[config.mk]
export PLATFORM = asap7
export DESIGN_NAME = jttrack_objdraw
export DESIGN_NICKNAME = d
export VERILOG_FILES = /design/src/rtl/jttrack_pkg.sv /design/src/rtl/jttrack_objbuf.sv /design/src/rtl/jttrack_objdraw.sv
export SDC_FILE = /design/constraint.sdc
export NUM_CORES = 2
export LEC_CHECK = 0
export ABC_AREA = 0
export BUFFER_PORTS_ARGS = -buffer_cell BUFx2_ASAP7_75t_R
export CORE_ASPECT_RATIO = 1.2
export CORE_MARGIN = 2
export CORE_UTILIZATION = 66
export CORNER = BC
export DETAILED_ROUTE_END_ITERATION = 8
export GPL_ROUTABILITY_DRIVEN = 0
export PLACE_DENSITY = 0.84
export SETUP_SLACK_MARGIN = 5.0
export SLEW_MARGIN = 0
export SYNTH_ARGS = -nofsm -noshare
export SYNTH_HDL_FRONTEND = slang
export SYNTH_SLANG_ARGS = --single-unit
[constraint.sdc]
# times in ps, capacitances in fF
create_clock -name clk -period 730 [get_ports clk]
set_clock_uncertainty 15 [all_clocks]
set_input_delay 146 -clock clk [delete_from_list [all_inputs] [get_ports clk]]
set_output_delay 146 -clock clk [all_outputs]
set_load 5 [all_outputs]
[src/rtl/jttrack_pkg.sv]
// Shared types and constants for the Track'n Field object path.
package jttrack_pkg;

    typedef enum logic [1:0] {
        ST_IDLE  = 2'd0,
        ST_FETCH = 2'd1,
        ST_DRAW  = 2'd2
    } obj_state_t;

    localparam int         OBJ_W        = 16;
    localparam int         PXL_PER_WORD = 8;
    localparam logic [3:0] TRANSPARENT  = 4'd0;

endpackage

[src/rtl/jttrack_objbuf.sv]
// Ping-pong object line buffer: one bank takes draw writes while the other is read and cleared.
// Latency: pxl is registered 1 clk after the rd_cen that samples raddr.
// Backpressure: none; the write and read/clear ports always address opposite banks.
module jttrack_objbuf
    import jttrack_pkg::*;
(
    input  logic       clk,
    input  logic       rst,
    input  logic       wr_bank,
    input  logic       we,
    input  logic [7:0] waddr,
    input  logic [3:0] wdata,
    input  logic       rd_cen,
    input  logic       rd_en,
    input  logic [7:0] raddr,
    output logic [3:0] pxl
);

    logic [3:0] mem [0:511];
    logic       rd_bank;
    logic       clr;

    assign rd_bank = ~wr_bank;
    assign clr     = rd_cen & rd_en;

    // Contents are deliberately not reset; readout clears each location behind it.
    always_ff @(posedge clk) begin
        if (we) begin
            mem[{wr_bank, waddr}] <= wdata;
        end
        if (clr) begin
            mem[{rd_bank, raddr}] <= TRANSPARENT;
        end
    end

    always_ff @(posedge clk) begin
        if (rst) begin
            pxl <= TRANSPARENT;
        end else if (rd_cen) begin
            pxl <= rd_en ? mem[{rd_bank, raddr}] : TRANSPARENT;
        end
    end

endmodule

[src/rtl/jttrack_objdraw.sv]
// Object line drawer: takes one sprite descriptor, fetches two 8-pixel words, writes opaque pixels to the line buffer.
// Latency: 18 cen2 cycles per sprite with immediate rom_ok; pxl is registered 1 clk after pxl_cen.
// Backpressure: busy blocks new descriptors; rom_cs held until rom_ok. Palette PROM enabled by JTTRACK_OBJPROM_EN.
module jttrack_objdraw
    import jttrack_pkg::*;
#(
    parameter logic [7:0] HOFFSET = 8'd6
)(
    input  logic        clk,
    input  logic        rst,
    input  logic        pxl_cen,
    input  logic        cen2,
    input  logic        LHBL,
    input  logic        hinit_x,
    input  logic [8:0]  hdump,
    input  logic        draw,
    output logic        busy,
    input  logic [8:0]  code,
    input  logic [7:0]  xpos,
    input  logic [3:0]  pal,
    input  logic        hflip,
    input  logic        vflip,
    input  logic [3:0]  ysub,
    input  logic [3:0]  prog_data,
    input  logic [7:0]  prog_addr,
    input  logic        prog_en,
    output logic [13:0] rom_addr,
    input  logic [31:0] rom_data,
    output logic        rom_cs,
    input  logic        rom_ok,
    output logic [3:0]  pxl
);

    obj_state_t  state;
    logic [8:0]  code_l;
    logic [3:0]  ysub_l;
    logic [3:0]  pal_l;
    logic        hflip_l;
    logic        vflip_l;
    logic        half;
    logic [2:0]  cnt;
    logic [7:0]  x;
    logic [31:0] data;
    logic        bank;
    logic [2:0]  nib_sel;
    logic [3:0]  nibble;
    logic [3:0]  colour;
    logic        buf_we;
    logic        unused_in;

    assign unused_in = hdump[8];
    assign rom_addr  = {code_l, ysub_l ^ {4{vflip_l}}, half ^ hflip_l};

    always_comb begin
        nib_sel = hflip_l ? ~cnt : cnt;
        nibble  = data[{nib_sel, 2'b00} +: 4];
    end

`ifdef JTTRACK_OBJPROM_EN
    logic [3:0] prom [0:255];

    // Written only during download while the core is held in reset.
    always_ff @(posedge clk) begin
        if (prog_en) begin
            prom[prog_addr] <= prog_data;
        end
    end

    assign colour = prom[{pal_l, nibble}];
`else
    logic unused_prog;

    assign unused_prog = ^{prog_data, prog_addr, prog_en, pal_l};
    assign colour      = nibble;
`endif

    // A coincident line swap suppresses the pending write along with the draw.
    assign buf_we = cen2 & ~hinit_x & (state == ST_DRAW) & (colour != TRANSPARENT);

    always_ff @(posedge clk) begin
        if (rst) begin
            state   <= ST_IDLE;
            busy    <= 1'b0;
            rom_cs  <= 1'b0;
            bank    <= 1'b0;
            half    <= 1'b0;
            cnt     <= 3'd0;
            x       <= 8'd0;
            data    <= 32'd0;
            code_l  <= 9'd0;
            ysub_l  <= 4'd0;
            pal_l   <= 4'd0;
            hflip_l <= 1'b0;
            vflip_l <= 1'b0;
        end else if (cen2) begin
            if (hinit_x) begin
                bank   <= ~bank;
                state  <= ST_IDLE;
                busy   <= 1'b0;
                rom_cs <= 1'b0;
            end else begin
                case (state)
                    ST_IDLE: begin
                        if (draw) begin
                            code_l  <= code;
                            ysub_l  <= ysub;
                            pal_l   <= pal;
                            hflip_l <= hflip;
                            vflip_l <= vflip;
                            half    <= 1'b0;
                            x       <= xpos + HOFFSET;
                            busy    <= 1'b1;
                            rom_cs  <= 1'b1;
                            state   <= ST_FETCH;
                        end
                    end
                    ST_FETCH: begin
                        if (rom_ok) begin
                            data   <= rom_data;
                            rom_cs <= 1'b0;
                            cnt    <= 3'd0;
                            state  <= ST_DRAW;
                        end
                    end
                    ST_DRAW: begin
                        x   <= x + 8'd1;
                        cnt <= cnt + 3'd1;
                        if (cnt == 3'(PXL_PER_WORD - 1)) begin
                            if (!half) begin
                                half   <= 1'b1;
                                rom_cs <= 1'b1;
                                state  <= ST_FETCH;
                            end else begin
                                busy  <= 1'b0;
                                state <= ST_IDLE;
                            end
                        end
                    end
                    default: begin
                        state  <= ST_IDLE;
                        busy   <= 1'b0;
                        rom_cs <= 1'b0;
                    end
                endcase
            end
        end
    end

    jttrack_objbuf u_buf (
        .clk     (clk),
        .rst     (rst),
        .wr_bank (bank),
        .we      (buf_we),
        .waddr   (x),
        .wdata   (colour),
        .rd_cen  (pxl_cen),
        .rd_en   (LHBL),
        .raddr   (hdump[7:0]),
        .pxl     (pxl)
    );

endmodule
[asap7_excerpts/config.mk]
# From asap7/config.mk (excerpt)
# The design's config.mk overrides what is set with ?=.
export DONT_USE_CELLS          = *x1p*_ASAP7* *xp*_ASAP7*
export DONT_USE_CELLS          += SDF* ICG*
export IO_PLACER_H             ?= M4
export IO_PLACER_V             ?= M5
export PLACE_DENSITY ?= 0.60
export MIN_ROUTING_LAYER       ?= M2
export MIN_CLK_ROUTING_LAYER   ?= M4
export MAX_ROUTING_LAYER       ?= M7
[asap7_excerpts/tech.lef]
# From asap7/lef/asap7_tech_1x_201209.lef (excerpt)
LAYER M2
  TYPE ROUTING ;
  DIRECTION HORIZONTAL ;
  WIDTH 0.018 ;
  PITCH 0.045 0.036 ;
END M2
LAYER M3
  TYPE ROUTING ;
  DIRECTION VERTICAL ;
  PITCH 0.036 ;
  WIDTH 0.018 ;
END M3
LAYER M4
  TYPE ROUTING ;
  DIRECTION HORIZONTAL ;
  PITCH 0.048 ;
  WIDTH 0.024 ;
END M4
LAYER M5
  TYPE ROUTING ;
  DIRECTION VERTICAL ;
  PITCH 0.048 ;
  WIDTH 0.024 ;
END M5
LAYER M6
  TYPE ROUTING ;
  DIRECTION HORIZONTAL ;
  PITCH 0.064 ;
  WIDTH 0.032 ;
END M6
LAYER M7
  TYPE ROUTING ;
  DIRECTION VERTICAL ;
  PITCH 0.064 ;
  WIDTH 0.032 ;
  TYPE ROUTING ;
  DIRECTION VERTICAL ;
END M7
# From asap7/lef/asap7sc7p5t_28_R_1x_220121a.lef (excerpt)
SITE asap7sc7p5t
  CLASS CORE ;
  SIZE 0.054 BY 0.270 ;
END asap7sc7p5t
[asap7_excerpts/setRC.tcl]
# From asap7/setRC.tcl (excerpt)
# Resistance in kohm and capacitance in fF, per um of wire. Final timing uses extracted values instead.
set_layer_rc -layer M2 -resistance 4.62311E-02 -capacitance 1.84542E-01
set_layer_rc -layer M3 -resistance 3.63251E-02 -capacitance 1.53955E-01
set_layer_rc -layer M4 -resistance 2.03083E-02 -capacitance 1.89434E-01
set_layer_rc -layer M5 -resistance 1.93005E-02 -capacitance 1.71593E-01
set_layer_rc -layer M6 -resistance 1.18619E-02 -capacitance 1.76146E-01
set_layer_rc -layer M7 -resistance 1.25311E-02 -capacitance 1.47030E-01
set_wire_rc -signal -resistance 3.23151E-02 -capacitance 1.73323E-01
set_wire_rc -clock -resistance 5.13971E-02 -capacitance 1.44549E-01
[asap7_excerpts/cells.lib]
/* An excerpt, not the whole library; the values are those that the flow read. It holds, for a
   selection of cell families, the type with the most instances after synthesis. It also covers part
   of the worst setup path after layout. Delay tables are given for some arcs of that path. Of an
   arc's conditions, only those that set its delay on the path are kept. The other tables are
   samples, cut to their first index points. Units and nominal conditions, the same in each file,
   are given once. Other cells, attributes and tables are omitted. */
/* asap7/lib/NLDM/asap7sc7p5t_AO_RVT_FF_nldm_211120.lib.gz */
library (asap7sc7p5t_AO_RVT_FF_nldm_211120) {
  delay_model : table_lookup;
  capacitive_load_unit (1,ff);
  leakage_power_unit : "1pW";
  time_unit : "1ps";
  voltage_unit : "1V";
  nom_temperature : 0;
  nom_voltage : 0.77;
  operating_conditions (PVT_0P77V_0C) {
    process : 1;
    temperature : 0;
    voltage : 0.77;
  }
  lu_table_template (delay_template_7x7_x1) {
    variable_1 : input_net_transition;
    variable_2 : total_output_net_capacitance;
  }
  cell (AO21x1_ASAP7_75t_R) {
    area : 0.08748;
    leakage_power () {
      value : 82.0151;
    }
    pin (Y) {
      direction : output;
      function : "(A1 * A2) + (B)";
      max_capacitance : 46.08;
    }
    pin (A1) {
      direction : input;
      capacitance : 0.620008;
    }
    pin (A2) {
      direction : input;
      capacitance : 0.634173;
    }
    pin (B) {
      direction : input;
      capacitance : 0.634463;
    }
  }
  cell (AOI21x1_ASAP7_75t_R) {
    area : 0.11664;
    pin (Y) {
      direction : output;
      function : "(!A1 * !B) + (!A2 * !B)";
      max_capacitance : 23.04;
      timing () {
        related_pin : "A2";
        timing_sense : negative_unate;
        timing_type : combinational;
        cell_rise (delay_template_7x7_x1) {
          index_1 ("5, 10, 20, 40, 80, 160, 320");
          index_2 ("0.36, 0.72, 1.44, 2.88, 5.76, 11.52, 23.04");
          values ( \
            "6.61904, 7.57595, 9.43794, 13.1391, 20.4504, 35.0378, 64.2007", \
            "7.76555, 8.77546, 10.6628, 14.3608, 21.6687, 36.3202, 65.4578", \
            "9.39493, 10.5845, 12.7651, 16.7629, 24.143, 38.7732, 67.8957", \
            "11.7534, 13.1869, 15.8286, 20.4805, 28.7235, 43.594, 72.5818", \
            "15.2158, 17.0023, 20.3459, 26.1667, 36.0269, 52.7429, 82.5106", \
            "20.6427, 22.9044, 27.1395, 34.3163, 46.5634, 66.3428, 100.886", \
            "29.273, 32.1719, 37.6842, 47.0505, 62.379, 87.3435, 128.041" \
          );
        }
      }
    }
    pin (A1) {
      direction : input;
      capacitance : 1.23979;
    }
    pin (A2) {
      direction : input;
      capacitance : 1.08977;
    }
    pin (B) {
      direction : input;
      capacitance : 1.24162;
    }
  }
}
/* asap7/lib/NLDM/asap7sc7p5t_INVBUF_RVT_FF_nldm_220122.lib.gz */
library (asap7sc7p5t_INVBUF_RVT_FF_nldm_211120) {
  lu_table_template (delay_template_7x7_x1) {
    variable_1 : input_net_transition;
    variable_2 : total_output_net_capacitance;
  }
  cell (BUFx2_ASAP7_75t_R) {
    area : 0.0729;
    leakage_power () {
      value : 86.9786;
    }
    pin (Y) {
      direction : output;
      function : "A";
      max_capacitance : 92.16;
    }
    pin (A) {
      direction : input;
      capacitance : 0.577042;
    }
  }
  cell (INVx1_ASAP7_75t_R) {
    area : 0.04374;
    pin (Y) {
      direction : output;
      function : "!A";
      max_capacitance : 46.08;
      timing () {
        related_pin : "A";
        timing_sense : negative_unate;
        timing_type : combinational;
        cell_fall (delay_template_7x7_x1) {
          index_1 ("5, 10, 20, 40, 80, 160, 320");
          index_2 ("0.72, 1.44, 2.88, 5.76, 11.52, 23.04, 46.08");
          values ( \
            "4.69356, 6.37879, 9.72935, 16.3992, 29.7051, 56.2699, 109.458", \
            "5.91043, 7.93671, 11.3697, 17.9746, 31.2557, 57.8164, 110.967", \
            "7.4414, 10.1602, 14.3589, 21.2492, 34.4354, 61.0358, 114.182", \
            "9.35102, 13.0167, 18.6943, 27.2499, 40.9069, 67.4718, 120.526", \
            "11.6061, 16.525, 24.021, 35.6269, 53.035, 80.1167, 133.667", \
            "14.0438, 20.6049, 30.6629, 45.8437, 69.4384, 104.651, 159.314", \
            "15.9662, 24.7547, 38.2493, 58.9832, 90.5531, 137.12, 207.424" \
          );
        }
      }
    }
    pin (A) {
      direction : input;
      capacitance : 0.683716;
    }
  }
}
/* asap7/lib/NLDM/asap7sc7p5t_OA_RVT_FF_nldm_211120.lib.gz */
library (asap7sc7p5t_OA_RVT_FF_nldm_211120) {
  lu_table_template (delay_template_7x7_x1) {
    variable_1 : input_net_transition;
    variable_2 : total_output_net_capacitance;
  }
  cell (OA22x2_ASAP7_75t_R) {
    area : 0.1458;
    pin (Y) {
      direction : output;
      function : "(A1 * B1) + (A1 * B2) + (A2 * B1) + (A2 * B2)";
      max_capacitance : 92.16;
      timing () {
        related_pin : "B1";
        timing_sense : positive_unate;
        timing_type : combinational;
        when : "(A1 * !A2 * !B2)";
        cell_rise (delay_template_7x7_x1) {
          index_1 ("5, 10, 20, 40, 80, 160, 320");
          index_2 ("1.44, 2.88, 5.76, 11.52, 23.04, 46.08, 92.16");
          values ( \
            "16.8608, 19.4098, 23.8008, 31.7477, 47.0563, 77.4054, 137.966", \
            "17.8633, 20.4267, 24.8035, 32.7521, 48.0689, 78.4126, 138.974", \
            "19.8307, 22.3707, 26.731, 34.6811, 49.9886, 80.3362, 140.895", \
            "22.8545, 25.4623, 29.9362, 37.8866, 53.2325, 83.5702, 144.135", \
            "27.2043, 29.8854, 34.3853, 42.4588, 57.8235, 88.1941, 148.771", \
            "32.6927, 35.5331, 40.1448, 48.3596, 63.6548, 94.0844, 154.712", \
            "39.1794, 42.4261, 47.3934, 55.7042, 71.2705, 101.596, 162.205" \
          );
        }
      }
    }
    pin (A1) {
      direction : input;
      capacitance : 0.610814;
    }
    pin (A2) {
      direction : input;
      capacitance : 0.649591;
    }
    pin (B1) {
      direction : input;
      capacitance : 0.563203;
    }
    pin (B2) {
      direction : input;
      capacitance : 0.618206;
    }
  }
}
/* asap7/lib/NLDM/asap7sc7p5t_SIMPLE_RVT_FF_nldm_211120.lib.gz */
library (asap7sc7p5t_SIMPLE_RVT_FF_nldm_250407) {
  cell (NAND2x1_ASAP7_75t_R) {
    area : 0.08748;
    cell_leakage_power : 73.0228;
    leakage_power () {
      value : 73.0228;
    }
    pin (Y) {
      direction : output;
      function : "(!A) + (!B)";
      max_capacitance : 46.08;
    }
    pin (A) {
      direction : input;
      capacitance : 1.07898;
    }
    pin (B) {
      direction : input;
      capacitance : 1.08055;
    }
  }
  cell (OR3x1_ASAP7_75t_R) {
    area : 0.08748;
    cell_leakage_power : 72.8067;
    leakage_power () {
      value : 72.8067;
    }
    pin (Y) {
      direction : output;
      function : "(A) + (B) + (C)";
      max_capacitance : 46.08;
    }
    pin (A) {
      direction : input;
      capacitance : 0.653695;
    }
    pin (B) {
      direction : input;
      capacitance : 0.613187;
    }
    pin (C) {
      direction : input;
      capacitance : 0.646268;
    }
  }
}
/* asap7/lib/NLDM/asap7sc7p5t_SEQ_RVT_FF_nldm_220123.lib */
library (asap7sc7p5t_SEQ_RVT_FF_nldm_220123) {
  power_lut_template (passive_power_template_7x1) {
    variable_1 : input_transition_time;
  }
  cell (DFFHQNx1_ASAP7_75t_R) {
    area : 0.2916;
    leakage_power () {
      value : 150.698;
    }
    pin (QN) {
      direction : output;
      function : "IQN";
      max_capacitance : 46.08;
    }
    pin (CLK) {
      direction : input;
      capacitance : 0.52201;
      internal_power () {
        when : "(!D * !QN)";
        fall_power (passive_power_template_7x1) {
          index_1 ("5, 10");
          values ( \
            "0.729938, 0.724046" \
          );
        }
      }
    }
    pin (D) {
      direction : input;
      capacitance : 0.62135;
    }
    ff (IQN,IQNN) {
      clocked_on : "CLK";
      next_state : "!D";
    }
  }
}
# After elaboration in Yosys (flattened, before gate mapping)
# Memory sizes are Yosys's and may differ from the RTL's.
# Index checks and enable logic that the tools add are counted.
# W data, S select, Z words.
dict set report totals {
  regBits 68
  mem_bits_rw 2048
  out_inout_bits 20
  word_cells 81
  mem_count 1
}
# memory depth width read_ports rd_clocked_by_memory_dff wr line
set mem_list {}
lappend mem_list {u_buf.mem 512 4 1 0 2 jttrack_objbuf.sv:19} ;# logic [3:0] mem [0:511];
dict set report op_classes {
  addsub 3
  n_eq_ne 12
  shifts 1
  n_mux 29
  n_bitwise 9
  n_reduce_logical 13
}
# cell count
set op_table {}
lappend op_table {{$shiftx A32 B6 Y4} 1}
lappend op_table {{$reduce_and A4 Y1} 5}
lappend op_table {{$pmux W8 S2} 1}
lappend op_table {{$mux W1} 15}
lappend op_table {{$reduce_and A5 Y1} 3}
lappend op_table {{$ne A3 B3 Y1 const B} 4}
lappend op_table {{$add A8 B1 Y8 const B} 1}
lappend op_table {{$add A8 B3 Y8 const B} 1}
lappend op_table {{$mux W2} 4}
lappend op_table {{$mux W8} 1}
lappend op_table {{$mux W3} 2}
lappend op_table {{$ne A2 B2 Y1 const B} 3}
lappend op_table {{$pmux W1 S3} 2}
lappend op_table {{$pmux W2 S3} 1}
lappend op_table {{$pmux W3 S2} 1}
lappend op_table {{$and A1 B1 Y1} 4}
lappend op_table {{$mux W4} 1}
lappend op_table {{$reduce_bool A2 Y1} 2}
lappend op_table {{$reduce_bool A4 Y1} 1}
lappend op_table {{$xor A4 B4 Y4} 1}
lappend op_table {{$add A3 B1 Y3 const B} 1}
lappend op_table {{$eq A3 B3 Y1 const B} 1}
lappend op_table {{$ne A3 B2 Y1 const B} 1}
lappend op_table {{$not A3 Y3} 1}
lappend op_table {{8 further kinds} 9}

# Logic depth before layout (Yosys ltp)
dict set report depth {
  ltp_word 7
  ltp_mapped 14
  mapped_depth_nobuf 8
}

# By module
# Synthesis repeated with hierarchy kept, for this count alone.
dict set report hier_totals {
  hier_cells 12496
  area_unflattened_um2 1573.313
}
# module instances cells_per_inst area_each_um2 seq_area_each_um2
set by_module_without_submodules {}
lappend by_module_without_submodules {jttrack_objbuf 1 12080 1520.884 598.363}
lappend by_module_without_submodules {jttrack_objdraw 1 416 52.430 18.662}

# Worst setup path after synthesis
# Ideal clock, no wire load.
dict set report synth_timing {
  kind {input port to flip-flop}
  startpoint {input hdump[1]}
  endpoint {register u_buf.pxl[0]}
  setup_time_ps 8.9
  arrival_ps 401.5
  required_time_ps 706.1
  path_slack_ps 304.6
  cell_stages 12
  cell_sequence {BUFx3 > BUFx2 > BUFx2 > BUFx2 > BUFx2 > NAND2x1 > OA211x2 > OA33x2 > AO21x1 > AND4x1 > OR5x1 > AO22x1}
}
dict set report synth_between {
  elab_chain_cells 2
}
# element line
set synth_lines {}
lappend synth_lines {{start, declared} jttrack_objdraw.sv:15} ;# input logic [8:0] hdump,
lappend synth_lines {{$mem_v2 Z512 W4} n/a}
lappend synth_lines {{$mux W4} jttrack_objbuf.sv:40} ;# pxl <= rd_en ? mem[{rd_bank, raddr}] : TRANSPARENT;
lappend synth_lines {{end signal, assigned} jttrack_objbuf.sv:40}
lappend synth_lines {{end, declared} jttrack_objbuf.sv:16} ;# output logic [3:0] pxl
# Every way passes these cells.
# A chain may end at the register's enable or synchronous reset.

# Cells and area after synthesis, for the excerpt's cell types
# cell_type count total_area_um2
set synth_cells_by_type {}
lappend synth_cells_by_type {DFFHQNx1 2116 617.026}
lappend synth_cells_by_type {OR3x1 1642 143.642}
lappend synth_cells_by_type {AO21x1 1574 137.694}
lappend synth_cells_by_type {BUFx2 1521 110.881}
lappend synth_cells_by_type {AOI21x1 1444 168.428}
lappend synth_cells_by_type {NAND2x1 1349 118.011}
lappend synth_cells_by_type {INVx1 935 40.897}
lappend synth_cells_by_type {OA22x2 3 0.437}
lappend synth_cells_by_type {{types not in the excerpt (27)} 3514 414.947}
lappend synth_cells_by_type {total 14098 1751.962}

# Worst setup path after layout, arc by arc
# Loads are pin plus wire capacitance. Wire resistance can move a delay away from a plain table lookup.
dict set report layout_launch {
  kind {flip-flop to flip-flop}
  launch_clk_at_ps 91.4
}
# cell_type arc edge_in_out wire_delay_in_ps input_transition_ps output_load_fF cell_delay_ps out_arrival_ps
set layout_path_arcs {}
lappend layout_path_arcs {DFFHQNx1 CLK->QN rise->fall 0.0 13.3 0.70 34.6 126.0}
lappend layout_path_arcs {BUFx3 A->Y fall->fall 0.0 12.5 25.32 24.0 150.1}
lappend layout_path_arcs {INVx1 A->Y fall->rise 5.1 54.5 19.32 66.0 221.2}
lappend layout_path_arcs {AO21x1 A2->Y rise->rise 11.3 134.0 0.75 25.4 258.0}
lappend layout_path_arcs {OA22x2 B1->Y rise->rise 0.1 10.3 1.26 17.6 275.6}
lappend layout_path_arcs {AO33x2 A2->Y rise->rise 0.2 9.4 21.81 46.3 322.1}
lappend layout_path_arcs {INVx1 A->Y rise->fall 11.4 86.9 22.79 75.7 409.3}
lappend layout_path_arcs {OA211x2 A1->Y fall->fall 3.9 135.4 39.34 79.6 492.8}
lappend layout_path_arcs {BUFx6f A->Y fall->fall 9.5 122.0 71.79 39.7 542.0}
lappend layout_path_arcs {AO21x1 A1->Y fall->fall 95.1 298.7 1.39 52.1 689.2}
lappend layout_path_arcs {AOI21x1 A2->Y fall->rise 0.1 15.1 0.86 10.1 699.4}
dict set report layout_capture {
  arrival_ps 699.5
  required_time_ps 790.8
  path_slack_ps 91.3
}

==> out/results.env <==
WL_M4_UM=9420
SYNTHDOMINANTCELLAREASHARE=0.352
TIMING.FINAL.WS_SETUP_PS=91.3
MAX_FREQ_MHz=1570
FIRST_PASS_GRT_WIRE_LENGTH_UM=72900
ASYNC_SET_RESET_FLOP_SHARE_OUT_OF_SYNTHESIS=0
STATUS='complete, but fails checks'
AREA.GROWTH.SYNTH_TO_FINAL_PCT=-0.115
CTS_MADE_BUFFERS=102
STD_CELL_ROWS=208
DR_ITER_0_VIOLS=4760
CORE_AREA_MM2=0.00264
YOSYS.CELL_TYPES.COUNT=35
NUMBER_OF_PLACED_CELLS_COUNTING_WELL_TAPS=13430
DIODES=0
ROUTE.LAYER.M2.WL_UM=13300
FINAL_HOLD_VIOS=0
FINALPOWER_mW=9.60
YS_SEQ_AREA_FRAC=0.352
FAILED_CHECKS='slew limit'
LAYOUT-DRIVE-GT1-SHARE=0.180
AVGSYNTHCELLAREA_UM2=0.124
FINAL_AREA_MM2=0.00175
FIN_TNS_SETUP_PS=0
WIRE_PER_INST_UM=3.74
RSZ0062_AT_GRT='false'
FLOORPLAN.INITIALDENSITY=0.664
CRIT_ARRIVAL_PS=700
SYN-NUM-NETS=14187
TOTALWIRELENGTH_UM=50900
POST_CTS.RESIZED_INSTANCES=0
NETLIST_AREA_BEFORE_PLACEMENT_MM2=0.00175
CTS.CLK_SLEW.WORST_PATHS_PS=15
MAXCAPVIOLATIONS=0
FP.DIEW_UM=51.0
LEAKAGEPOWER_nW=1210
DOMINANT_COMBINATIONAL_CELL_FAMILY_BY_AREA_AFTER_SYNTHESIS='compound AO/OA/AOI/OAI gates'
POWER_DENSITY_mW_PER_MM2=5490
OVERFLOW=0
FINAL.PERIOD_UTILIZATION=0.875
POSTPLACECELLAREA_MM2=0.00169
TIMING.SETUP.CRITICAL_PATH_CLASS='register to register'
CP_DATA_REQUIRED_TIME_PS=791
WORST_HOLD_CLASS='register to register'
MAX_SLEW.WORST_PIN.SLEW_PS=353
TRITONCTS='done'
TIMING.CRITICAL_PATH.TO_TYPE='register'
FINALHOLDWORSTSLACK_PS=24.0
CLOCK_SINK_COUNT=2116
AVGVIACOUNTPERCELL=10.2
DPL.HPWL_UM=33200
YOSYS.AREA.TOP_TYPE='DFFHQNx1'
YOSYS.AREA_SHARE.XOR_XNOR=0.000824
SETUP_VIOL=0
FINAL_CORE_UTILIZATION=0.663
FINAL.MIN_CLOCK_PERIOD_PS=639
SYNTH.YOSYS.WARNINGS=1
FINALNETCOUNT=13103
VDD_DROP_MAX_mV=3.72
YS_SEQ_ELEMENTS=2116
FLOORPLAN.DIE.HEIGHT_UM=60.4
SLEW_VIOLATIONS=82
DRT_PASS1_ITERATIONS=6
CTS_HOLD_REPAIR.BUFFERS=0
POST-ROUTE-DRC-COUNT=0
YOSYSMOSTFREQUENTCELL='DFFHQNx1'
TOP_METAL_LAYER_CARRYING_ROUTED_SIGNALS='M7'
FINAL_ANTENNA_NET_COUNT=0
BUFFER_PORTS.INSERTED=90
CTS-ROOT-BUF='BUFx16f'
CTS_SETUP_BUFFERS=0
FINAL_STANDARD_CELL_COUNT_WITH_TAPS_INCLUDED_AND_FILLERS_EXCLUDED=13621
VIAS_IN_THE_FIRST_GLOBAL_ROUTE=122257
CP_STARTPOINT_KIND='register'
PIN_COUNT_OF_THE_BIGGEST_NET_ENTERING_GLOBAL_ROUTING=132
SYNTH_TOP_CELLS_BY_COUNT='2116 x DFFHQNx1, 1642 x OR3x1, 1574 x AO21x1'
AREA_SHARE_OF_AND_OR_NAND_NOR_CELLS_AFTER_SYNTHESIS=0.235
COMPOUND_GATE_FRACTION_OF_SYNTH_AREA=0.325
SYN-INSTANCE-COUNT=14098
YOSYS.AREA_SHARE.ADDER=0
TOP_REG_CELL_SYNTH='DFFHQNx1'
H-TREE-DEPTH=3
RELSLEWSLACK=-0.103
CTS_MAX_PATH_BUFFERS=3
ROUTED-VIA-COUNT=139149
GRT.TOTAL_USAGE=0.187
YS_TOP_CELLS_BY_AREA='DFFHQNx1 35%, AOI21x1 9.6%, OR3x1 8.2%'
CLK_LATENCY_PS=100
ROUTED-WL-M3_UM=24800
IO_PINS=109
CRIT_FANOUT=84
PLACE_WORST_SETUP_SLACK_PS=139
DESIGN.DIE.AREA_MM2=0.00308
critical path, stage by stage (launching register included):
cell and delay [ps]:
DFFHQNx1 35, BUFx3 24, INVx1 66, AO21x1 25, OA22x2 18, AO33x2 46
INVx1 76, OA211x2 80, BUFx6f 40, AO21x1 52, AOI21x1 10
registers in the layout, summed over array words and instances, names as in the netlist:
signal / count
u_buf.mem: 2048
data: 32
code_l: 9
x: 8
u_buf.pxl: 4
ysub_l: 4
cnt: 3
state: 2
bank: 1
busy: 1
half: 1
hflip_l: 1
rom_cs: 1
vflip_l: 1
layer usage:
| layer | up-vias | global-route usage |
|---|---|---|
| M3 | 14635 | 0.387 |
| M1 | 48257 | - |
| M7 | - | 0.000904 |
| M5 | 124 | 0.0690 |
| M2 | 74310 | 0.385 |
| M4 | 1805 | 0.0714 |
| M6 | 18 | 0.00263 |
power breakdown:
part           total, mW  switching [mW]  internal, mW
registers           4.64          0.0901          4.55
logic              0.957           0.562         0.394
clock network       4.00            1.64          2.36
path summary, 6_finish.rpt:
kind | startpoint | to | slack, ps | cells past startpoint
worst max-delay path | cnt[0] | u_buf.mem[391][3] | 91 | 10
worst min-delay path | u_buf.mem[445][0] | u_buf.mem[445][0] | 24 | 1
worst max register to register | cnt[0] | u_buf.mem[391][3] | 91 | 10
worst min register to register | u_buf.mem[445][0] | u_buf.mem[445][0] | 24 | 1
cell families after synthesis:
| group | after synthesis |
|---|---|
| DFF | 2116 |
| AOI/OAI and AO/OA | 4922 |
| and+or+nand+nor | 4577 |
| xor gates and xnor gates | 9 |
| buffers and inverters | 2474 |
layout make-up:
cell class              count  area (um^2)
multi-input cells        9508          982
fillers                 12655          888
flip-flops and latches   2116          617
clock buffers             159         56.8
inverters                 936         41.0
repair buffers            350         34.5
well taps                 521         15.2
clock inverters            31         3.31
cell usage in the layout, fill, tap and decap left out, drive strengths merged, types with 20 or more instances in the layout:
master / instances
AOI21: 1444
OA21: 96
INV: 966
BUF: 509
AND4: 562
AOI22: 60
AO33: 61
AOI211: 508
OA33: 159
NAND2: 1350
OR4: 124
AND3: 266
NOR2: 91
AND2: 512
OA211: 941
AOI221: 44
OR3: 1642
OR2: 20
AO21: 1574
DFFHQN: 2116
Note: power is estimated with default switching activity, not from simulation.
